[config.mk]
export PLATFORM = ihp-sg13g2
export DESIGN_NAME = watch_time_counter_flat
export DESIGN_NICKNAME = d
export VERILOG_FILES = /design/src/rtl/watch_pkg.sv /design/src/rtl/watch_time_counter_if.sv /design/src/rtl/mod_n_updown_counter.sv /design/src/rtl/watch_time_counter.sv /design/src/flat_wrapper.sv
export SDC_FILE = /design/constraint.sdc
export NUM_CORES = 1
export LEC_CHECK = 0
export BUFFER_PORTS_ARGS = -buffer_cell sg13g2_buf_2
export CORE_MARGIN = 20
export CORE_UTILIZATION = 45
export CTS_CLUSTER_DIAMETER = 40
export DETAILED_ROUTE_END_ITERATION = 7
export PLACE_DENSITY = 0.78
export SLEW_MARGIN = 25
export SYNTH_ARGS = -nofsm -noshare
export SYNTH_HDL_FRONTEND = slang
export SYNTH_SLANG_ARGS = --single-unit
export TNS_END_PERCENT = 20
[constraint.sdc]
create_clock -name clk -period 1.53 [get_ports clk]
set_input_delay 0.306 -clock clk [delete_from_list [all_inputs] [get_ports clk]]
set_output_delay 0.306 -clock clk [all_outputs]
set_load 0.02 [all_outputs]
[src/rtl/watch_pkg.sv]
// Shared time-field constants, widths and helpers for the watch datapath.
// The display and set-mode blocks use these same definitions.
package watch_pkg;

   localparam int unsigned SEC_MAX = 59;
   localparam int unsigned MIN_MAX = 59;

   localparam int unsigned HOUR_W = 5;
   localparam int unsigned MIN_W  = 6;
   localparam int unsigned SEC_W  = 6;

   typedef struct packed {
      logic [HOUR_W-1:0] hour;
      logic [MIN_W-1:0]  min;
      logic [SEC_W-1:0]  sec;
   } hms_t;

   // Saturate a user-supplied field value to its legal maximum.
   function automatic int unsigned clamp_field(input int unsigned val,
                                               input int unsigned max_val);
      return (val > max_val) ? max_val : val;
   endfunction

endpackage

[src/rtl/watch_time_counter_if.sv]
// Tick/control inputs and time/strobe outputs of the watch time counter.
// The master side is the tick generator plus control; the slave is the counter.
interface watch_time_counter_if #(
   parameter int unsigned TICK_HZ = 1000
);
   import watch_pkg::*;

   localparam int unsigned SUB_W = $clog2(TICK_HZ);

   logic              i_tick;
   logic              i_run;
   logic              i_down;
   logic              i_clear;
   logic              i_load;
   logic [HOUR_W-1:0] i_hour_val;
   logic [MIN_W-1:0]  i_min_val;
   logic [SEC_W-1:0]  i_sec_val;

   logic [HOUR_W-1:0] o_hour;
   logic [MIN_W-1:0]  o_min;
   logic [SEC_W-1:0]  o_sec;
   logic [SUB_W-1:0]  o_sub;
   logic              o_sec_pulse;
   logic              o_min_pulse;
   logic              o_expired;
   logic              o_load_err;

   modport master (
      output i_tick, i_run, i_down, i_clear, i_load,
      output i_hour_val, i_min_val, i_sec_val,
      input  o_hour, o_min, o_sec, o_sub,
      input  o_sec_pulse, o_min_pulse, o_expired, o_load_err
   );

   modport slave (
      input  i_tick, i_run, i_down, i_clear, i_load,
      input  i_hour_val, i_min_val, i_sec_val,
      output o_hour, o_min, o_sec, o_sub,
      output o_sec_pulse, o_min_pulse, o_expired, o_load_err
   );

endinterface

[src/rtl/mod_n_updown_counter.sv]
// Modulo-N up/down counter with synchronous clear/load and wrap strobes.
// Chained through carry_out/borrow_out to build multi-digit time counters.
module mod_n_updown_counter #(
   parameter int unsigned N = 10,
   parameter int unsigned W = $clog2(N)
) (
   input  logic         clk,
   input  logic         reset,
   input  logic         en,
   input  logic         down,
   input  logic         clear,
   input  logic         load,
   input  logic [W-1:0] load_val,
   output logic [W-1:0] value,
   output logic         carry_out,
   output logic         borrow_out
);

   localparam logic [W-1:0] LAST = W'(N - 1);

   // Wrap strobes are combinational so the next stage advances in the same cycle.
   assign carry_out  = en && !down && (value == LAST);
   assign borrow_out = en &&  down && (value == '0);

   // NOTE: sequential state uses non-blocking assignments so every flop samples
   // pre-edge values; blocking here would create order-dependent simulation.
   always_ff @(posedge clk or posedge reset) begin
      if (reset) begin
         value <= '0;
      end else if (clear) begin
         value <= '0;
      end else if (load) begin
         value <= load_val;
      end else if (en) begin
         if (down) begin
            value <= (value == '0) ? LAST : value - W'(1);
         end else begin
            value <= (value == LAST) ? '0 : value + W'(1);
         end
      end
   end

endmodule

[src/rtl/watch_time_counter.sv]
// Hours:minutes:seconds.sub time counter driven by the periodic tick pulse.
// Handles clear/load/tick priority, load clamping, zero-hold and expiry.
module watch_time_counter
   import watch_pkg::*;
#(
   parameter int unsigned TICK_HZ  = 1000,
   parameter int unsigned HOUR_MAX = 23
) (
   input  logic                 clk,
   input  logic                 reset,
   watch_time_counter_if.slave  bus
);

   localparam int unsigned SUB_W = $clog2(TICK_HZ);

   hms_t load_hms;
   logic load_range_err;

   logic upper_zero;
   logic all_zero;
   logic ends_at_zero;
   logic count_en;

   logic sub_carry, sub_borrow, sub_wrap;
   logic sec_carry, sec_borrow, sec_wrap;
   logic min_carry, min_borrow, min_wrap;
   logic hour_carry_unused, hour_borrow_unused;

   assign load_hms.hour = HOUR_W'(clamp_field(32'(bus.i_hour_val), HOUR_MAX));
   assign load_hms.min  = MIN_W'(clamp_field(32'(bus.i_min_val), MIN_MAX));
   assign load_hms.sec  = SEC_W'(clamp_field(32'(bus.i_sec_val), SEC_MAX));

   assign load_range_err = (32'(bus.i_hour_val) > HOUR_MAX) ||
                           (32'(bus.i_min_val)  > MIN_MAX)  ||
                           (32'(bus.i_sec_val)  > SEC_MAX);

   assign upper_zero = (bus.o_hour == '0) && (bus.o_min == '0) && (bus.o_sec == '0);
   assign all_zero   = upper_zero && (bus.o_sub == '0);

   // A down-count sitting at zero holds rather than wrapping to the day maximum.
   assign count_en = bus.i_tick && bus.i_run && !bus.i_clear && !bus.i_load &&
                     !(bus.i_down && all_zero);

   // Exactly one sub unit left: this decrement lands on all-zero.
   assign ends_at_zero = bus.i_down && upper_zero && (bus.o_sub == SUB_W'(1));

   assign sub_wrap = sub_carry || sub_borrow;
   assign sec_wrap = sec_carry || sec_borrow;
   assign min_wrap = min_carry || min_borrow;

   mod_n_updown_counter #(.N(TICK_HZ), .W(SUB_W)) u_sub (
      .clk        (clk),
      .reset      (reset),
      .en         (count_en),
      .down       (bus.i_down),
      .clear      (bus.i_clear),
      .load       (bus.i_load),
      .load_val   ('0),
      .value      (bus.o_sub),
      .carry_out  (sub_carry),
      .borrow_out (sub_borrow)
   );

   mod_n_updown_counter #(.N(SEC_MAX + 1), .W(SEC_W)) u_sec (
      .clk        (clk),
      .reset      (reset),
      .en         (sub_wrap),
      .down       (bus.i_down),
      .clear      (bus.i_clear),
      .load       (bus.i_load),
      .load_val   (load_hms.sec),
      .value      (bus.o_sec),
      .carry_out  (sec_carry),
      .borrow_out (sec_borrow)
   );

   mod_n_updown_counter #(.N(MIN_MAX + 1), .W(MIN_W)) u_min (
      .clk        (clk),
      .reset      (reset),
      .en         (sec_wrap),
      .down       (bus.i_down),
      .clear      (bus.i_clear),
      .load       (bus.i_load),
      .load_val   (load_hms.min),
      .value      (bus.o_min),
      .carry_out  (min_carry),
      .borrow_out (min_borrow)
   );

   mod_n_updown_counter #(.N(HOUR_MAX + 1), .W(HOUR_W)) u_hour (
      .clk        (clk),
      .reset      (reset),
      .en         (min_wrap),
      .down       (bus.i_down),
      .clear      (bus.i_clear),
      .load       (bus.i_load),
      .load_val   (load_hms.hour),
      .value      (bus.o_hour),
      .carry_out  (hour_carry_unused),
      .borrow_out (hour_borrow_unused)
   );

   always_ff @(posedge clk or posedge reset) begin
      if (reset) begin
         bus.o_sec_pulse <= 1'b0;
         bus.o_min_pulse <= 1'b0;
         bus.o_expired   <= 1'b0;
         bus.o_load_err  <= 1'b0;
      end else begin
         bus.o_sec_pulse <= sub_wrap;
         bus.o_min_pulse <= sec_wrap;
         bus.o_expired   <= count_en && ends_at_zero;
         bus.o_load_err  <= bus.i_load && !bus.i_clear && load_range_err;
      end
   end

endmodule

[src/flat_wrapper.sv]
// flat-port wrapper written by rule: the top's interface ports become plain ports
module watch_time_counter_flat import watch_pkg::*;
#(
   parameter int unsigned TICK_HZ  = 1000,
   parameter int unsigned HOUR_MAX = 23
)
  (clk, reset, bus_i_tick, bus_i_run, bus_i_down, bus_i_clear, bus_i_load, bus_i_hour_val, bus_i_min_val, bus_i_sec_val, bus_o_hour, bus_o_min, bus_o_sec, bus_o_sub, bus_o_sec_pulse, bus_o_min_pulse, bus_o_expired, bus_o_load_err);
  watch_time_counter_if #(.TICK_HZ(TICK_HZ)) bus_i ();
  input  logic clk;
  input  logic reset;
  input wire logic [$bits(bus_i.i_tick)-1:0] bus_i_tick;
  input wire logic [$bits(bus_i.i_run)-1:0] bus_i_run;
  input wire logic [$bits(bus_i.i_down)-1:0] bus_i_down;
  input wire logic [$bits(bus_i.i_clear)-1:0] bus_i_clear;
  input wire logic [$bits(bus_i.i_load)-1:0] bus_i_load;
  input wire logic [$bits(bus_i.i_hour_val)-1:0] bus_i_hour_val;
  input wire logic [$bits(bus_i.i_min_val)-1:0] bus_i_min_val;
  input wire logic [$bits(bus_i.i_sec_val)-1:0] bus_i_sec_val;
  output wire logic [$bits(bus_i.o_hour)-1:0] bus_o_hour;
  output wire logic [$bits(bus_i.o_min)-1:0] bus_o_min;
  output wire logic [$bits(bus_i.o_sec)-1:0] bus_o_sec;
  output wire logic [$bits(bus_i.o_sub)-1:0] bus_o_sub;
  output wire logic [$bits(bus_i.o_sec_pulse)-1:0] bus_o_sec_pulse;
  output wire logic [$bits(bus_i.o_min_pulse)-1:0] bus_o_min_pulse;
  output wire logic [$bits(bus_i.o_expired)-1:0] bus_o_expired;
  output wire logic [$bits(bus_i.o_load_err)-1:0] bus_o_load_err;
  assign bus_i.i_tick = bus_i_tick;
  assign bus_i.i_run = bus_i_run;
  assign bus_i.i_down = bus_i_down;
  assign bus_i.i_clear = bus_i_clear;
  assign bus_i.i_load = bus_i_load;
  assign bus_i.i_hour_val = bus_i_hour_val;
  assign bus_i.i_min_val = bus_i_min_val;
  assign bus_i.i_sec_val = bus_i_sec_val;
  assign bus_o_hour = bus_i.o_hour;
  assign bus_o_min = bus_i.o_min;
  assign bus_o_sec = bus_i.o_sec;
  assign bus_o_sub = bus_i.o_sub;
  assign bus_o_sec_pulse = bus_i.o_sec_pulse;
  assign bus_o_min_pulse = bus_i.o_min_pulse;
  assign bus_o_expired = bus_i.o_expired;
  assign bus_o_load_err = bus_i.o_load_err;
  watch_time_counter #(.TICK_HZ(TICK_HZ), .HOUR_MAX(HOUR_MAX)) u_core (.clk(clk), .reset(reset), .bus(bus_i));
endmodule
==> results of run 1 <==
## routing by layer
metal | up-vias | wire length, µm | share of wire (%)
Metal4 | 5 | 876 | 6.8
Metal2 | 1475 | 6516 | 51
Metal1 | 1632 | - | -
Metal3 | 173 | 5477 | 43
Metal5 | - | 16 | 0.12
## cell type report
type,count,area share (%)
timing repair buffer,150,20.01
multi-input combinational,290,50.04
clock buffer,15,2.841
inverter,23,2.042
sequential,31,24.98
clock inverter,1,0.08878
## worst reg2reg max path, delay by kind of cell (launching register included)
family | cells | stage delay [ps]
muxes | 1 | 180
DFF | 1 | 210
buffers and inverters | 3 | 350
and+or+nand+nor | 3 | 480
AOI/OAI and AO/OA | 2 | 170
## logic make-up after synthesis
| logic type | share of synthesized area, % |
|---|---|
| DFF | 31.40 |
| xor gates and xnor gates | 3.601 |
| buffers and inverters | 7.240 |
| and+or+nand+nor | 37.66 |
| AOI/OAI and AO/OA | 16.35 |
| muxes | 3.751 |
## stage by stage
| step | hold WS (ps) | setup WS, ps | utilization, % |
|---|---|---|---|
| after floorplan | 363.4 | -53.32 | - |
| final | 277.7 | 10.17 | 60.45 |
| after detailed placement | 365.7 | -32.86 | 56.10 |
| after CTS | 265.0 | 0.6734 | 58.16 |
| after global placement | 366.0 | 27.57 | 56.10 |
| after global routing | 257.2 | -42.76 | 60.45 |
## what timing repair did
item                                    in CTS  in global routing
gates resized for setup                      0                 19
endpoints found under the setup margin       3                 25
pin swaps                                    2                 12
setup buffers                                4                 16
## worst min-delay path by stage
stage / startpoint / to / slack [ps] / depth (start not counted)
floorplan: u_core.u_sub.value[5]$_DFFE_PP0P_ / u_core.u_sub.value[5]$_DFFE_PP0P_ / 360 / 2
global placement: u_core.u_sub.value[2]$_DFFE_PP0P_ / u_core.u_sub.value[2]$_DFFE_PP0P_ / 370 / 2
detailed placement: u_core.u_sub.value[8]$_DFFE_PP0P_ / u_core.u_sub.value[8]$_DFFE_PP0P_ / 370 / 1
CTS: bus_i_sec_val[2] / u_core.u_sec.value[2]$_DFFE_PP0P_ / 270 / 3
global route: bus_i_sec_val[2] / u_core.u_sec.value[2]$_DFFE_PP0P_ / 260 / 3
finish: bus_i_min_val[2] / u_core.u_min.value[2]$_DFFE_PP0P_ / 280 / 3
## cell usage in the layout, fill, tap and decap left out
cell             Yosys  layout
sg13g2_a21o_1       10      10
sg13g2_a21oi_1      13      13
sg13g2_a221oi_1     10      10
sg13g2_a22oi_1       6       6
sg13g2_and2_1       13      13
sg13g2_and3_1        2       2
sg13g2_and3_2        1       1
sg13g2_and4_1        5       5
sg13g2_buf_1        16      91
sg13g2_buf_2         2      63
sg13g2_buf_4         3      10
sg13g2_buf_8         2       1
sg13g2_dfrbpq_1     31      24
sg13g2_dfrbpq_2      0       7
sg13g2_inv_1        23      24
sg13g2_mux2_1       10      10
sg13g2_nand2_1      23      23
sg13g2_nand2b_1      9       8
sg13g2_nand2b_2      0       1
sg13g2_nand3_1      28      28
sg13g2_nand3b_1      3       3
sg13g2_nand4_1      10      10
sg13g2_nor2_1       31      31
sg13g2_nor2b_1       5       5
sg13g2_nor3_1       27      23
sg13g2_nor3_2        1       5
sg13g2_nor4_1       14       8
sg13g2_nor4_2        3       9
sg13g2_o21ai_1      37      37
sg13g2_or2_1         8       8
sg13g2_or3_1         5       5
sg13g2_or4_1         4       4
sg13g2_xnor2_1      11      11
sg13g2_xor2_1        1       1
## power groups by stage
stage | Combinational (mW) | Clock, mW | Sequential [mW]
2_1_floorplan | 0.238 | 0 | 1.22
5_1_grt | 0.493 | 0.534 | 1.18
3_3_place_gp | 0.417 | 0 | 1.19
6_report | 0.453 | 0.489 | 1.18
4_1_cts | 0.430 | 0.494 | 1.17
3_5_place_dp | 0.428 | 0 | 1.19
## flip-flops by register name, summed over array words and instances, names as in the netlist
| name | flops |
|---|---|
| u_core.bus.o_sec_pulse | 1 |
| u_core.u_min.value | 6 |
| u_core.u_sec.value | 6 |
| u_core.u_sub.value | 10 |
| u_core.u_hour.value | 5 |
| u_core.bus.o_expired | 1 |
| u_core.bus.o_load_err | 1 |
| u_core.bus.o_min_pulse | 1 |
==> qor.log, run 1 <==
[yosys] Post-Synthesis Net Count 391
[sta] minimum clock period 1520 ps
[clock_tree] CTS HTree Levels 3
[yosys] number of distinct library cell variants in the gate-level netlist after synthesis 32
[final_layout] number of nets in the final layout 529
[pwr] Clk network pwr share 23.1%
[setup_path] total buffers and inverters traversed by the critical path 3
[yosys] Netlist Area Pre-Place 4837 µm²
[yosys] cell count after synthesis 367
[routing] first-pass detailed-route iteration total 4
[routing] total wirelength of the detailed-routed design 12.89 mm
[setup_path] CP delay by family, top simple AND/OR/NAND/NOR gates
[global_route] Total Routing Usage GR 8.436%
[clock_tree] maximum clock insertion buffer count 2
[placed_design] RePlAce Congestion 0.5415
[final_layout] antenna cell count 0
[setup_path] path depth of the worst reg2reg path 9
[global_route] Metal4 usage in global routing 0.2289%
[placed_design] DP Area 5690 µm²
[setup_path] Arrival @ worst endpoint 1610 ps
[run] MaxCap Viol Count 0
[global_route] global-route Metal2 utilization 22.05%
[pwr] Static Leakage 276.8 nW
[final_layout] layout cell share with drive strength beyond 1 19.02%
[yosys] leading post-synthesis cells by cell area sg13g2_dfrbpq_1 (31%), sg13g2_o21ai_1 (6.9%), sg13g2_nand3_1 (5.3%)
[sta] final hold violations 0
[global_route] first-pass GRT wire length 19.58 mm
[routing] number of vias in the routed layout 3,285
[final_layout] Design Area, Final 6131 µm²
[floorplanning] Floorplan Core Area 10,140 µm²
[clock_tree] number of clock sinks 31
[global_route] busiest layer in global routing Metal2
[yosys] mean area per synthesized cell 13.18 µm²
[routing] Detailed Route Iter0 Violations 297
[floorplanning] tap cell count 0
[setup_path] kind of critical path reg -> reg
[setup_path] endpoint of the most critical setup path u_core.u_sec.value[2]$_DFFE_PP0P_
[setup_path] longest individual stage delay on the worst path 240 ps
[clock_tree] Clock Tree Root sg13g2_buf_4
[status] run status finished clean
[yosys] most common cell in the netlist sg13g2_o21ai_1
[sta] Worst Max-Slew Pin Slew 343.7 ps
[pwr] Power Internal 1.597 mW
[setup_path] worst-path cell with the longest stage delay sg13g2_nor4_2
[floorplanning] chip width 143.7 µm
[setup_path] worst reg-to-reg setup slack 10 ps
[yosys] cell types with the highest counts after synthesis sg13g2_o21ai_1 (37), sg13g2_dfrbpq_1 (31), sg13g2_nor2_1 (31)
[final_layout] combined area of the multi-input logic cells 3068 µm²
[yosys] flop and latch count out of synthesis 31
[setup_path] FF-to-FF Start u_core.u_sub.value[0]$_DFFE_PP0P_
[placed_design] detailed placement HPWL 9.975 mm
[pwr] Sequential Power Share 55.6%
[setup_path] critical path cell sequence nor4_2 > buf_1 > and3_1 > a22oi_1 > buf_4 > nor3_2 > buf_1 > mux2_1 > o21ai_1
[routing] number of DRC violations after detailed routing 0
[final_layout] Reg area 1531 µm²
[sta] pins over their fanout limit 0
[floorplanning] Die H 143.7 µm
[sta] RSZ-0062 raised after global routing yes
[yosys] share of the synthesized area in the top cell type 31.40%
[floorplanning] die area 20,640 µm²
[floorplanning] I/O Pins 55
[setup_path] CP required 1620 ps
[routing] via count normalized by instance count 6.441
[routing] post-DR wirelength/cell 25.27 µm
[setup_path] Worst Setup End Kind flop
[clock_tree] Clock Latency Late Sink 240 ps
[setup_path] number of cells on the critical path 9
[clock_tree] clock input transition at the sequential cells of the worst setup and hold paths 50 ps
[sta] slew margin rel. 86.29%
[yosys] Synth Warn # 1
[placed_design] PortBufs 54
[yosys] main flop type after synthesis sg13g2_dfrbpq_1
[sta] Clock Skews 11.88 ps
[pwr] power spent charging and discharging nets 522.9 µW
[floorplanning] Core Rows 26
[sta] Setup Total Neg Slack 0 ps
[sta] timing-limited maximum frequency 658.0 MHz
[final_layout] Filler Cells Inserted 574
[global_route] total global routing overflow 0
[clock_tree] CTS tree done
[setup_path] Setup crit start kind flop
[setup_path] R2R Path End u_core.u_sec.value[2]$_DFFE_PP0P_
[floorplanning] starting density of the core 47.69%
[placed_design] Post-Place Cells 475
[pwr] sum of internal, switching and leakage power 2.120 mW
[final_layout] Layout Area Growth over Synthesis 26.74%
[pwr] largest vdd supply drop 5.556 mV
[clock_tree] total clock buffers created by CTS 9
[routing] Routed Antenna Nets 0
[yosys] sequential-to-total area share from yosys stat 31.40%
[yosys] library cell with the largest summed area after synthesis sg13g2_dfrbpq_1
[pwr] portion of total power attributed to combinational logic 21.4%
[global_route] Metal3 Track Usage GR 12.61%
[min_path] type of the worst min-delay path in -> reg
[clock_tree] number of buffers added to fix hold violations after cts 0
[pwr] net switching fraction of the power 24.67%
[sta] final count of pins violating max slew 0
[global_route] number of global-route vias before repair 3,107
[global_route] initial antenna violation count 0
[final_layout] non-filler instance count after layout 510
[setup_path] startpoint of the most critical setup path u_core.u_sub.value[0]$_DFFE_PP0P_
[setup_path] library cell appearing most often on the critical path sg13g2_buf_1
[pwr] power density over cell area 345.8 nW/µm²
[setup_path] worst-path fanout max 4
[sta] portion of the clock cycle consumed by the worst path in the final layout 99.34%
[global_route] largest net degree at the start of global routing 9
[sta] count of final setup violators 0
No activity file was read; power rests on OpenSTA's default activity.
==> run 2: changes to the inputs <==
REMOVE_ABC_BUFFERS = 1   (was not set)
==> qor.log, run 2 (synthesized netlist as in run 1, its figures left out) <==
[placed_design] RePlAce Congestion 0.5534 [+2.2%]
[setup_path] Worst Setup End Kind flop
[floorplanning] die area 20,640 µm² [unchanged]
[clock_tree] CTS tree done
[final_layout] commonest cells after routing, fill and taps aside sg13g2_buf_1 (80), sg13g2_buf_2 (58), sg13g2_o21ai_1 (37), sg13g2_nor2_1 (31), sg13g2_nand3_1 (28)
[final_layout] flip-flop count of the largest register after layout 10 [unchanged]
[sta] Clock Skews 11.02 ps [-0.8597 ps]
[pwr] power density over cell area 338.1 nW/µm² [-2.2%]
[final_layout] number of nets in the final layout 521 [-1.5%]
[clock_tree] total clock buffers created by CTS 9 [unchanged]
[final_layout] Filler Cells Inserted 568 [-1.0%]
[min_path] Hold Path Stages 3 [unchanged]
[clock_tree] number of clock sinks 31 [unchanged]
[pwr] largest vdd supply drop 2.648 mV [-52%]
[placed_design] Post-Place Cells 474 [-0.21%]
[final_layout] register name with the most flops u_core.u_sub.value
[setup_path] CP required 1630 ps [about the same]
[clock_tree] CTS HTree Levels 3 [unchanged]
[setup_path] path depth of the worst reg2reg path 10 [+1]
[floorplanning] starting density of the core 47.69% [unchanged]
[global_route] total global routing overflow 0 [unchanged]
[global_route] largest net degree at the start of global routing 9 [unchanged]
[global_route] initial antenna violation count 0 [unchanged]
[pwr] Static Leakage 284.6 nW [+2.8%]
[final_layout] most common cell after layout, fill and taps aside sg13g2_buf_1
[floorplanning] chip width 143.7 µm [unchanged]
[status] violations in the final reports negative setup slack
[placed_design] DP Area 5663 µm² [-0.48%]
[floorplanning] tap cell count 0 [unchanged]
[final_layout] antenna cell count 0 [unchanged]
[floorplanning] Die H 143.7 µm [unchanged]
[clock_tree] clock input transition at the sequential cells of the worst setup and hold paths 40 ps [about the same]
[placed_design] detailed placement HPWL 9.759 mm [-2.2%]
[clock_tree] maximum clock insertion buffer count 2 [unchanged]
[routing] Detailed Route Iter0 Violations 216 [-27%]
[routing] first-pass detailed-route iteration total 4 [unchanged]
[sta] Setup Total Neg Slack -58.40 ps [-58.40 ps]
[sta] final hold violations 0 [unchanged]
[routing] number of vias in the routed layout 3,297 [+0.37%]
[routing] Routed Antenna Nets 0 [unchanged]
[final_layout] Layout Area Growth over Synthesis 24.04%
[sta] RSZ-0062 raised after global routing yes
[run] MaxCap Viol Count 0 [unchanged]
[sta] slew margin rel. 87.36% [+1.1 points]
[sta] final count of pins violating max slew 0 [unchanged]
[setup_path] kind of critical path reg -> reg
[min_path] type of the worst min-delay path in -> reg
[sta] minimum clock period 1553 ps [+32.94 ps]
[routing] total wirelength of the detailed-routed design 12.37 mm [-4.0%]
[routing] post-DR wirelength/cell 24.93 µm [-1.3%]
[sta] pins over their fanout limit 0 [unchanged]
[floorplanning] Core Rows 26 [unchanged]
[floorplanning] I/O Pins 55 [unchanged]
[sta] post-route setup slack -22.77 ps [-32.94 ps]
[global_route] first-pass GRT wire length 19.14 mm [-2.3%]
[routing] number of DRC violations after detailed routing 0 [unchanged]
[status] run status finished with violations
[final_layout] Design Area, Final 6000 µm² [-2.1%]
[clock_tree] Clock Latency Late Sink 230 ps [about the same]
[sta] Worst Max-Slew Pin Slew 317.0 ps [-26.71 ps]
[setup_path] worst-path fanout max 6 [+2]
[setup_path] Arrival @ worst endpoint 1650 ps [+40 ps]
[sta] timing-limited maximum frequency 644.0 MHz [-2.1%]
[placed_design] PortBufs 54 [unchanged]
[global_route] Total Routing Usage GR 8.197% [-0.24 points]
[setup_path] Setup crit start kind flop
[sta] portion of the clock cycle consumed by the worst path in the final layout 101.5% [+2.2 points]
[clock_tree] Clock Tree Root sg13g2_buf_4
[final_layout] layout cell share with drive strength beyond 1 18.15% [-0.87 points]
[routing] via count normalized by instance count 6.647 [+3.2%]
[final_layout] largest registers in the final layout u_core.u_sub.value x10, u_core.u_min.value x6, u_core.u_sec.value x6
[floorplanning] Floorplan Core Area 10,140 µm² [unchanged]
[clock_tree] number of buffers added to fix hold violations after cts 0 [unchanged]
[global_route] number of global-route vias before repair 3,114 [+0.23%]
[final_layout] non-filler instance count after layout 496 [-2.7%]
[sta] count of final setup violators 3 [+3]
## run 2: cell types whose count changed in the layout (fill, tap and decap cells not counted), sizes merged
| cell | previous run | this run |
|---|---|---|
| buf | 165 | 151 |
## run 2: power by group
group	internal (mW)	switching [mW]
Sequential	1.15	0.0238
Combinational	0.181	0.263
Clock	0.217	0.194
Total	1.55	0.482
## run 2: worst paths after layout
| path | startpoint | to | slack (ps) |
|---|---|---|---|
| worst min-delay path | bus_i_sec_val[2] | u_core.u_sec.value[2]$_DFFE_PP0P_ | 280 |
| worst max register to register | u_core.u_sub.value[5]$_DFFE_PP0P_ | u_core.u_sec.value[2]$_DFFE_PP0P_ | -20 |
| max in group asynchronous | reset | u_core.u_sub.value[2]$_DFFE_PP0P_ | 760 |
| min in group asynchronous | reset | u_core.u_sec.value[4]$_DFFE_PP0P_ | 490 |
| worst min register to register | u_core.u_hour.value[2]$_DFFE_PP0P_ | u_core.u_hour.value[2]$_DFFE_PP0P_ | 370 |
| worst max-delay path | u_core.u_sub.value[5]$_DFFE_PP0P_ | u_core.u_sec.value[2]$_DFFE_PP0P_ | -20 |
## run 2: worst max-delay path, stage by stage, from the launching register on
cell,delay [ps]
sg13g2_dfrbpq_2,190
sg13g2_nand4_1,120
sg13g2_buf_4,110
sg13g2_nor4_2,190
sg13g2_buf_1,150
sg13g2_a22oi_1,100
sg13g2_buf_4,100
sg13g2_nor3_2,120
sg13g2_buf_8,110
sg13g2_mux2_1,150
sg13g2_o21ai_1,70
## run 2: layout make-up
| cell class | count | area, µm² | share of cell area [%] |
|---|---|---|---|
| multi-input combinational | 290 | 3037 | 50.62 |
| sequential | 31 | 1528 | 25.46 |
| inverter | 23 | 125.2 | 2.086 |
| timing repair buffer | 142 | 1174 | 19.56 |
| clock buffer | 9 | 130.6 | 2.177 |
| clock inverter | 1 | 5.443 | 0.09072 |
## run 2: through the flow
step	util (%)	hold slack [ps]	setup WS (ps)	power [mW]
floorplan	-	361.8	-113.3	1.430
global placement	55.83	350.2	-15.51	1.597
detailed placement	55.83	347.2	-61.48	1.607
CTS	57.32	274.6	10.14	2.015
global route	59.16	273.9	-90.47	2.109
finish	59.16	279.2	-22.77	2.029
## run 2: timing repair
| item | in CTS | in global routing |
|---|---|---|
| resized for setup | 2 | 17 |
| setup buffers | 0 | 12 |
| pin swaps | 1 | 15 |
| endpoints found under the setup margin | 6 | 22 |
## run 2: per-layer routing
metal	global-route usage [%]	up-vias	routed length [µm]
Metal5	0	-	8
Metal4	0.2518	6	896
Metal3	13.43	179	5615
Metal2	19.85	1498	5847
Metal1	-	1614	-
==> run 3: changes to the inputs <==
CORE_ASPECT_RATIO = 0.8   (was not set)
==> qor.log, run 3 (synthesized netlist as in run 1, its figures left out) <==
[final_layout] flip-flop count of the largest register after layout 10 [unchanged]
[setup_path] worst-path fanout max 6 [unchanged]
[clock_tree] CTS tree done
[clock_tree] Clock Tree Root sg13g2_buf_4
[pwr] Sequential Power Share 57.6% [-0.2 points]
[setup_path] CP required 1610 ps [-20 ps]
[floorplanning] Floorplan Core Area 10,060 µm² [-0.84%]
[final_layout] antenna cell count 0 [unchanged]
[routing] post-DR wirelength/cell 25.11 µm [+0.72%]
[status] run status finished clean
[sta] Worst Max-Slew Pin Slew 248.2 ps [-68.78 ps]
[setup_path] Arrival @ worst endpoint 1580 ps [-70 ps]
[placed_design] PortBufs 54 [unchanged]
[placed_design] RePlAce Congestion 0.5044 [-8.9%]
[setup_path] library cell appearing most often on the critical path sg13g2_buf_2
[clock_tree] CTS HTree Levels 3 [unchanged]
[setup_path] total buffers and inverters traversed by the critical path 3 [-1]
[setup_path] critical path cell sequence nor4_2 > buf_2 > and4_1 > and4_2 > buf_2 > nor3_2 > buf_8 > xnor2_1 > a221oi_1
[final_layout] Layout Utilization 59.90% [+0.74 points]
[global_route] number of global-route vias before repair 3,156 [+1.3%]
[sta] count of final setup violators 0 [-3]
[global_route] largest net degree at the start of global routing 9 [unchanged]
[clock_tree] number of buffers added to fix hold violations after cts 0 [unchanged]
[setup_path] Worst Setup End Kind flop
[clock_tree] number of clock sinks 31 [unchanged]
[pwr] largest vdd supply drop 5.830 mV [+120%]
[pwr] Clk network pwr share 20.4% [about the same]
[sta] minimum clock period 1495 ps [-57.34 ps]
[run] MaxCap Viol Count 0 [unchanged]
[placed_design] DP Area 5734 µm² [+1.2%]
[sta] slew margin rel. 90.10% [+2.7 points]
[pwr] sum of internal, switching and leakage power 2.039 mW [+0.52%]
[routing] routed wl Metal4 518 µm [-42%]
[setup_path] Setup crit start kind flop
[global_route] Total Routing Usage GR 8.216% [+0.019 points]
[final_layout] most common cell after layout, fill and taps aside sg13g2_buf_1
[routing] total wirelength of the detailed-routed design 12.53 mm [+1.3%]
[pwr] portion of total power attributed to combinational logic 22.0% [about the same]
[sta] post-route setup slack 34.58 ps [+57.34 ps]
[final_layout] largest registers in the final layout u_core.u_sub.value x10, u_core.u_min.value x6, u_core.u_sec.value x6
[final_layout] commonest cells after routing, fill and taps aside sg13g2_buf_1 (79), sg13g2_buf_2 (64), sg13g2_o21ai_1 (37), sg13g2_nor2_1 (31), sg13g2_dfrbpq_1 (29)
[final_layout] Layout Area Growth over Synthesis 24.53%
[pwr] power spent charging and discharging nets 491.8 µW [+2.1%]
[final_layout] number of nets in the final layout 524 [+0.58%]
[min_path] type of the worst min-delay path in -> reg
[sta] timing-limited maximum frequency 668.7 MHz [+3.8%]
[sta] pins over their fanout limit 0 [unchanged]
[sta] final hold violations 0 [unchanged]
[sta] portion of the clock cycle consumed by the worst path in the final layout 97.74% [-3.7 points]
[clock_tree] clock input transition at the sequential cells of the worst setup and hold paths 40 ps [about the same]
[placed_design] pre-CTS worst setup slack -58.80 ps [+2.678 ps]
[clock_tree] total clock buffers created by CTS 9 [unchanged]
[final_layout] Design Area, Final 6024 µm² [+0.39%]
[pwr] power density over cell area 338.5 nW/µm² [+0.12%]
[floorplanning] chip width 155.9 µm [+8.5%]
[sta] RSZ-0062 raised after global routing yes
[floorplanning] I/O Pins 55 [unchanged]
[final_layout] Filler Cells Inserted 569 [+0.18%]
[floorplanning] Core Rows 23 [-12%]
[routing] via count normalized by instance count 6.403 [-3.7%]
[routing] number of DRC violations after detailed routing 0 [unchanged]
[pwr] net switching fraction of the power 24.12% [+0.37 points]
[global_route] total global routing overflow 0 [unchanged]
[routing] Routed Antenna Nets 0 [unchanged]
[floorplanning] starting density of the core 48.10% [+0.40 points]
[sta] Clock Skews 3.887 ps [-7.134 ps]
[pwr] Static Leakage 278.9 nW [-2.0%]
[sta] final count of pins violating max slew 0 [unchanged]
[floorplanning] die area 20,700 µm² [+0.25%]
[setup_path] CP delay by family, top simple AND/OR/NAND/NOR gates
[floorplanning] Die H 132.7 µm [-7.6%]
[placed_design] detailed placement HPWL 10.09 mm [+3.4%]
[routing] Metal2 wire length 6.495 mm [+11%]
[setup_path] worst-path cell with the longest stage delay sg13g2_and4_2
[routing] first-pass detailed-route iteration total 4 [unchanged]
[clock_tree] maximum clock insertion buffer count 2 [unchanged]
[final_layout] register name with the most flops u_core.u_sub.value
[routing] wire length on Metal3 5.516 mm [-1.8%]
[clock_tree] Clock Latency Late Sink 220 ps [about the same]
[pwr] Power Internal 1.547 mW [about the same]
[setup_path] kind of critical path reg -> reg
[final_layout] layout cell share with drive strength beyond 1 18.44% [+0.29 points]
[setup_path] longest individual stage delay on the worst path 220 ps [+30 ps]
[setup_path] worst reg-to-reg setup slack 30 ps [+60 ps]
[routing] number of vias in the routed layout 3,195 [-3.1%]
[global_route] first-pass GRT wire length 19.86 mm [+3.8%]
[global_route] initial antenna violation count 0 [unchanged]
[floorplanning] tap cell count 0 [unchanged]
[routing] Detailed Route Iter0 Violations 204 [-5.6%]
[run 3: cell types whose count changed in the layout (fill, tap and decap cells not counted), moves of 2 or more]
cell and change:
sg13g2_buf_2 +6, sg13g2_buf_4 -2, sg13g2_dfrbpq_1 +3, sg13g2_dfrbpq_2 -3, sg13g2_nor4_1 -2, sg13g2_nor4_2 +2
[run 3: area by class of cell]
type | instances | area [µm²] | area share, %
Sequential cell | 31 | 1522 | 25.27
Inverter | 23 | 125.2 | 2.078
Multi-Input combinational cell | 290 | 3048 | 50.60
Clock inverter | 1 | 5.443 | 0.09036
Clock buffer | 9 | 130.6 | 2.169
Timing Repair Buffer | 145 | 1192 | 19.79
[run 3: final timing paths]
check                      depth (start not counted)                                 end                               start
max reg2reg                                        9   u_core.u_sec.value[0]$_DFFE_PP0P_   u_core.u_sec.value[0]$_DFFE_PP0P_
min                                                3   u_core.u_sec.value[2]$_DFFE_PP0P_                    bus_i_sec_val[2]
min reg2reg                                        1  u_core.u_hour.value[0]$_DFFE_PP0P_  u_core.u_hour.value[0]$_DFFE_PP0P_
max                                                9   u_core.u_sec.value[0]$_DFFE_PP0P_   u_core.u_sec.value[0]$_DFFE_PP0P_
max in group asynchronous                          4     u_core.bus.o_load_err$_DFF_PP0_                               reset
min in group asynchronous                          2    u_core.bus.o_min_pulse$_DFF_PP0_                               reset
[run 3: power groups by stage]
stage | combinational [mW] | clock (mW) | sequential (mW)
2_1_floorplan | 0.203 | 0 | 1.23
4_1_cts | 0.432 | 0.418 | 1.17
6_report | 0.448 | 0.415 | 1.18
5_1_grt | 0.490 | 0.449 | 1.18
3_5_place_dp | 0.427 | 0 | 1.18
3_3_place_gp | 0.416 | 0 | 1.18
[run 3: worst reg2reg max path, stage by stage (launching register included)]
cell and delay (ps):
sg13g2_dfrbpq_1 200, sg13g2_nor4_2 140, sg13g2_buf_2 130, sg13g2_and4_1 180, sg13g2_and4_2 220, sg13g2_buf_2 110
sg13g2_nor3_2 40, sg13g2_buf_8 90, sg13g2_xnor2_1 90, sg13g2_a221oi_1 150
[run 3: layer usage]
metal	GRT usage, %	vias to the layer above	share of wire, %
Metal4	0	0	4.1
Metal1	-	1612	-
Metal3	12.82	94	44
Metal5	0	-	0
Metal2	20.98	1489	52
[run 3: repair_timing]
| item | in CTS | in global routing |
|---|---|---|
| resized for setup | 3 | 13 |
| pin swaps | 0 | 8 |
| endpoints found under the setup margin | 6 | 24 |
| setup buffers | 0 | 6 |
[run 3: stage by stage]
stage / hold WS, ps / TNS [ps] / cells
floorplan: 361.8 / -712.5 / 344
CTS: 254.0 / 0 / 493
global route: 254.6 / -289.4 / 499
global placement: 364.2 / 0 / 483
finish: 262.2 / 0 / 499
detailed placement: 371.2 / -373.2 / 483
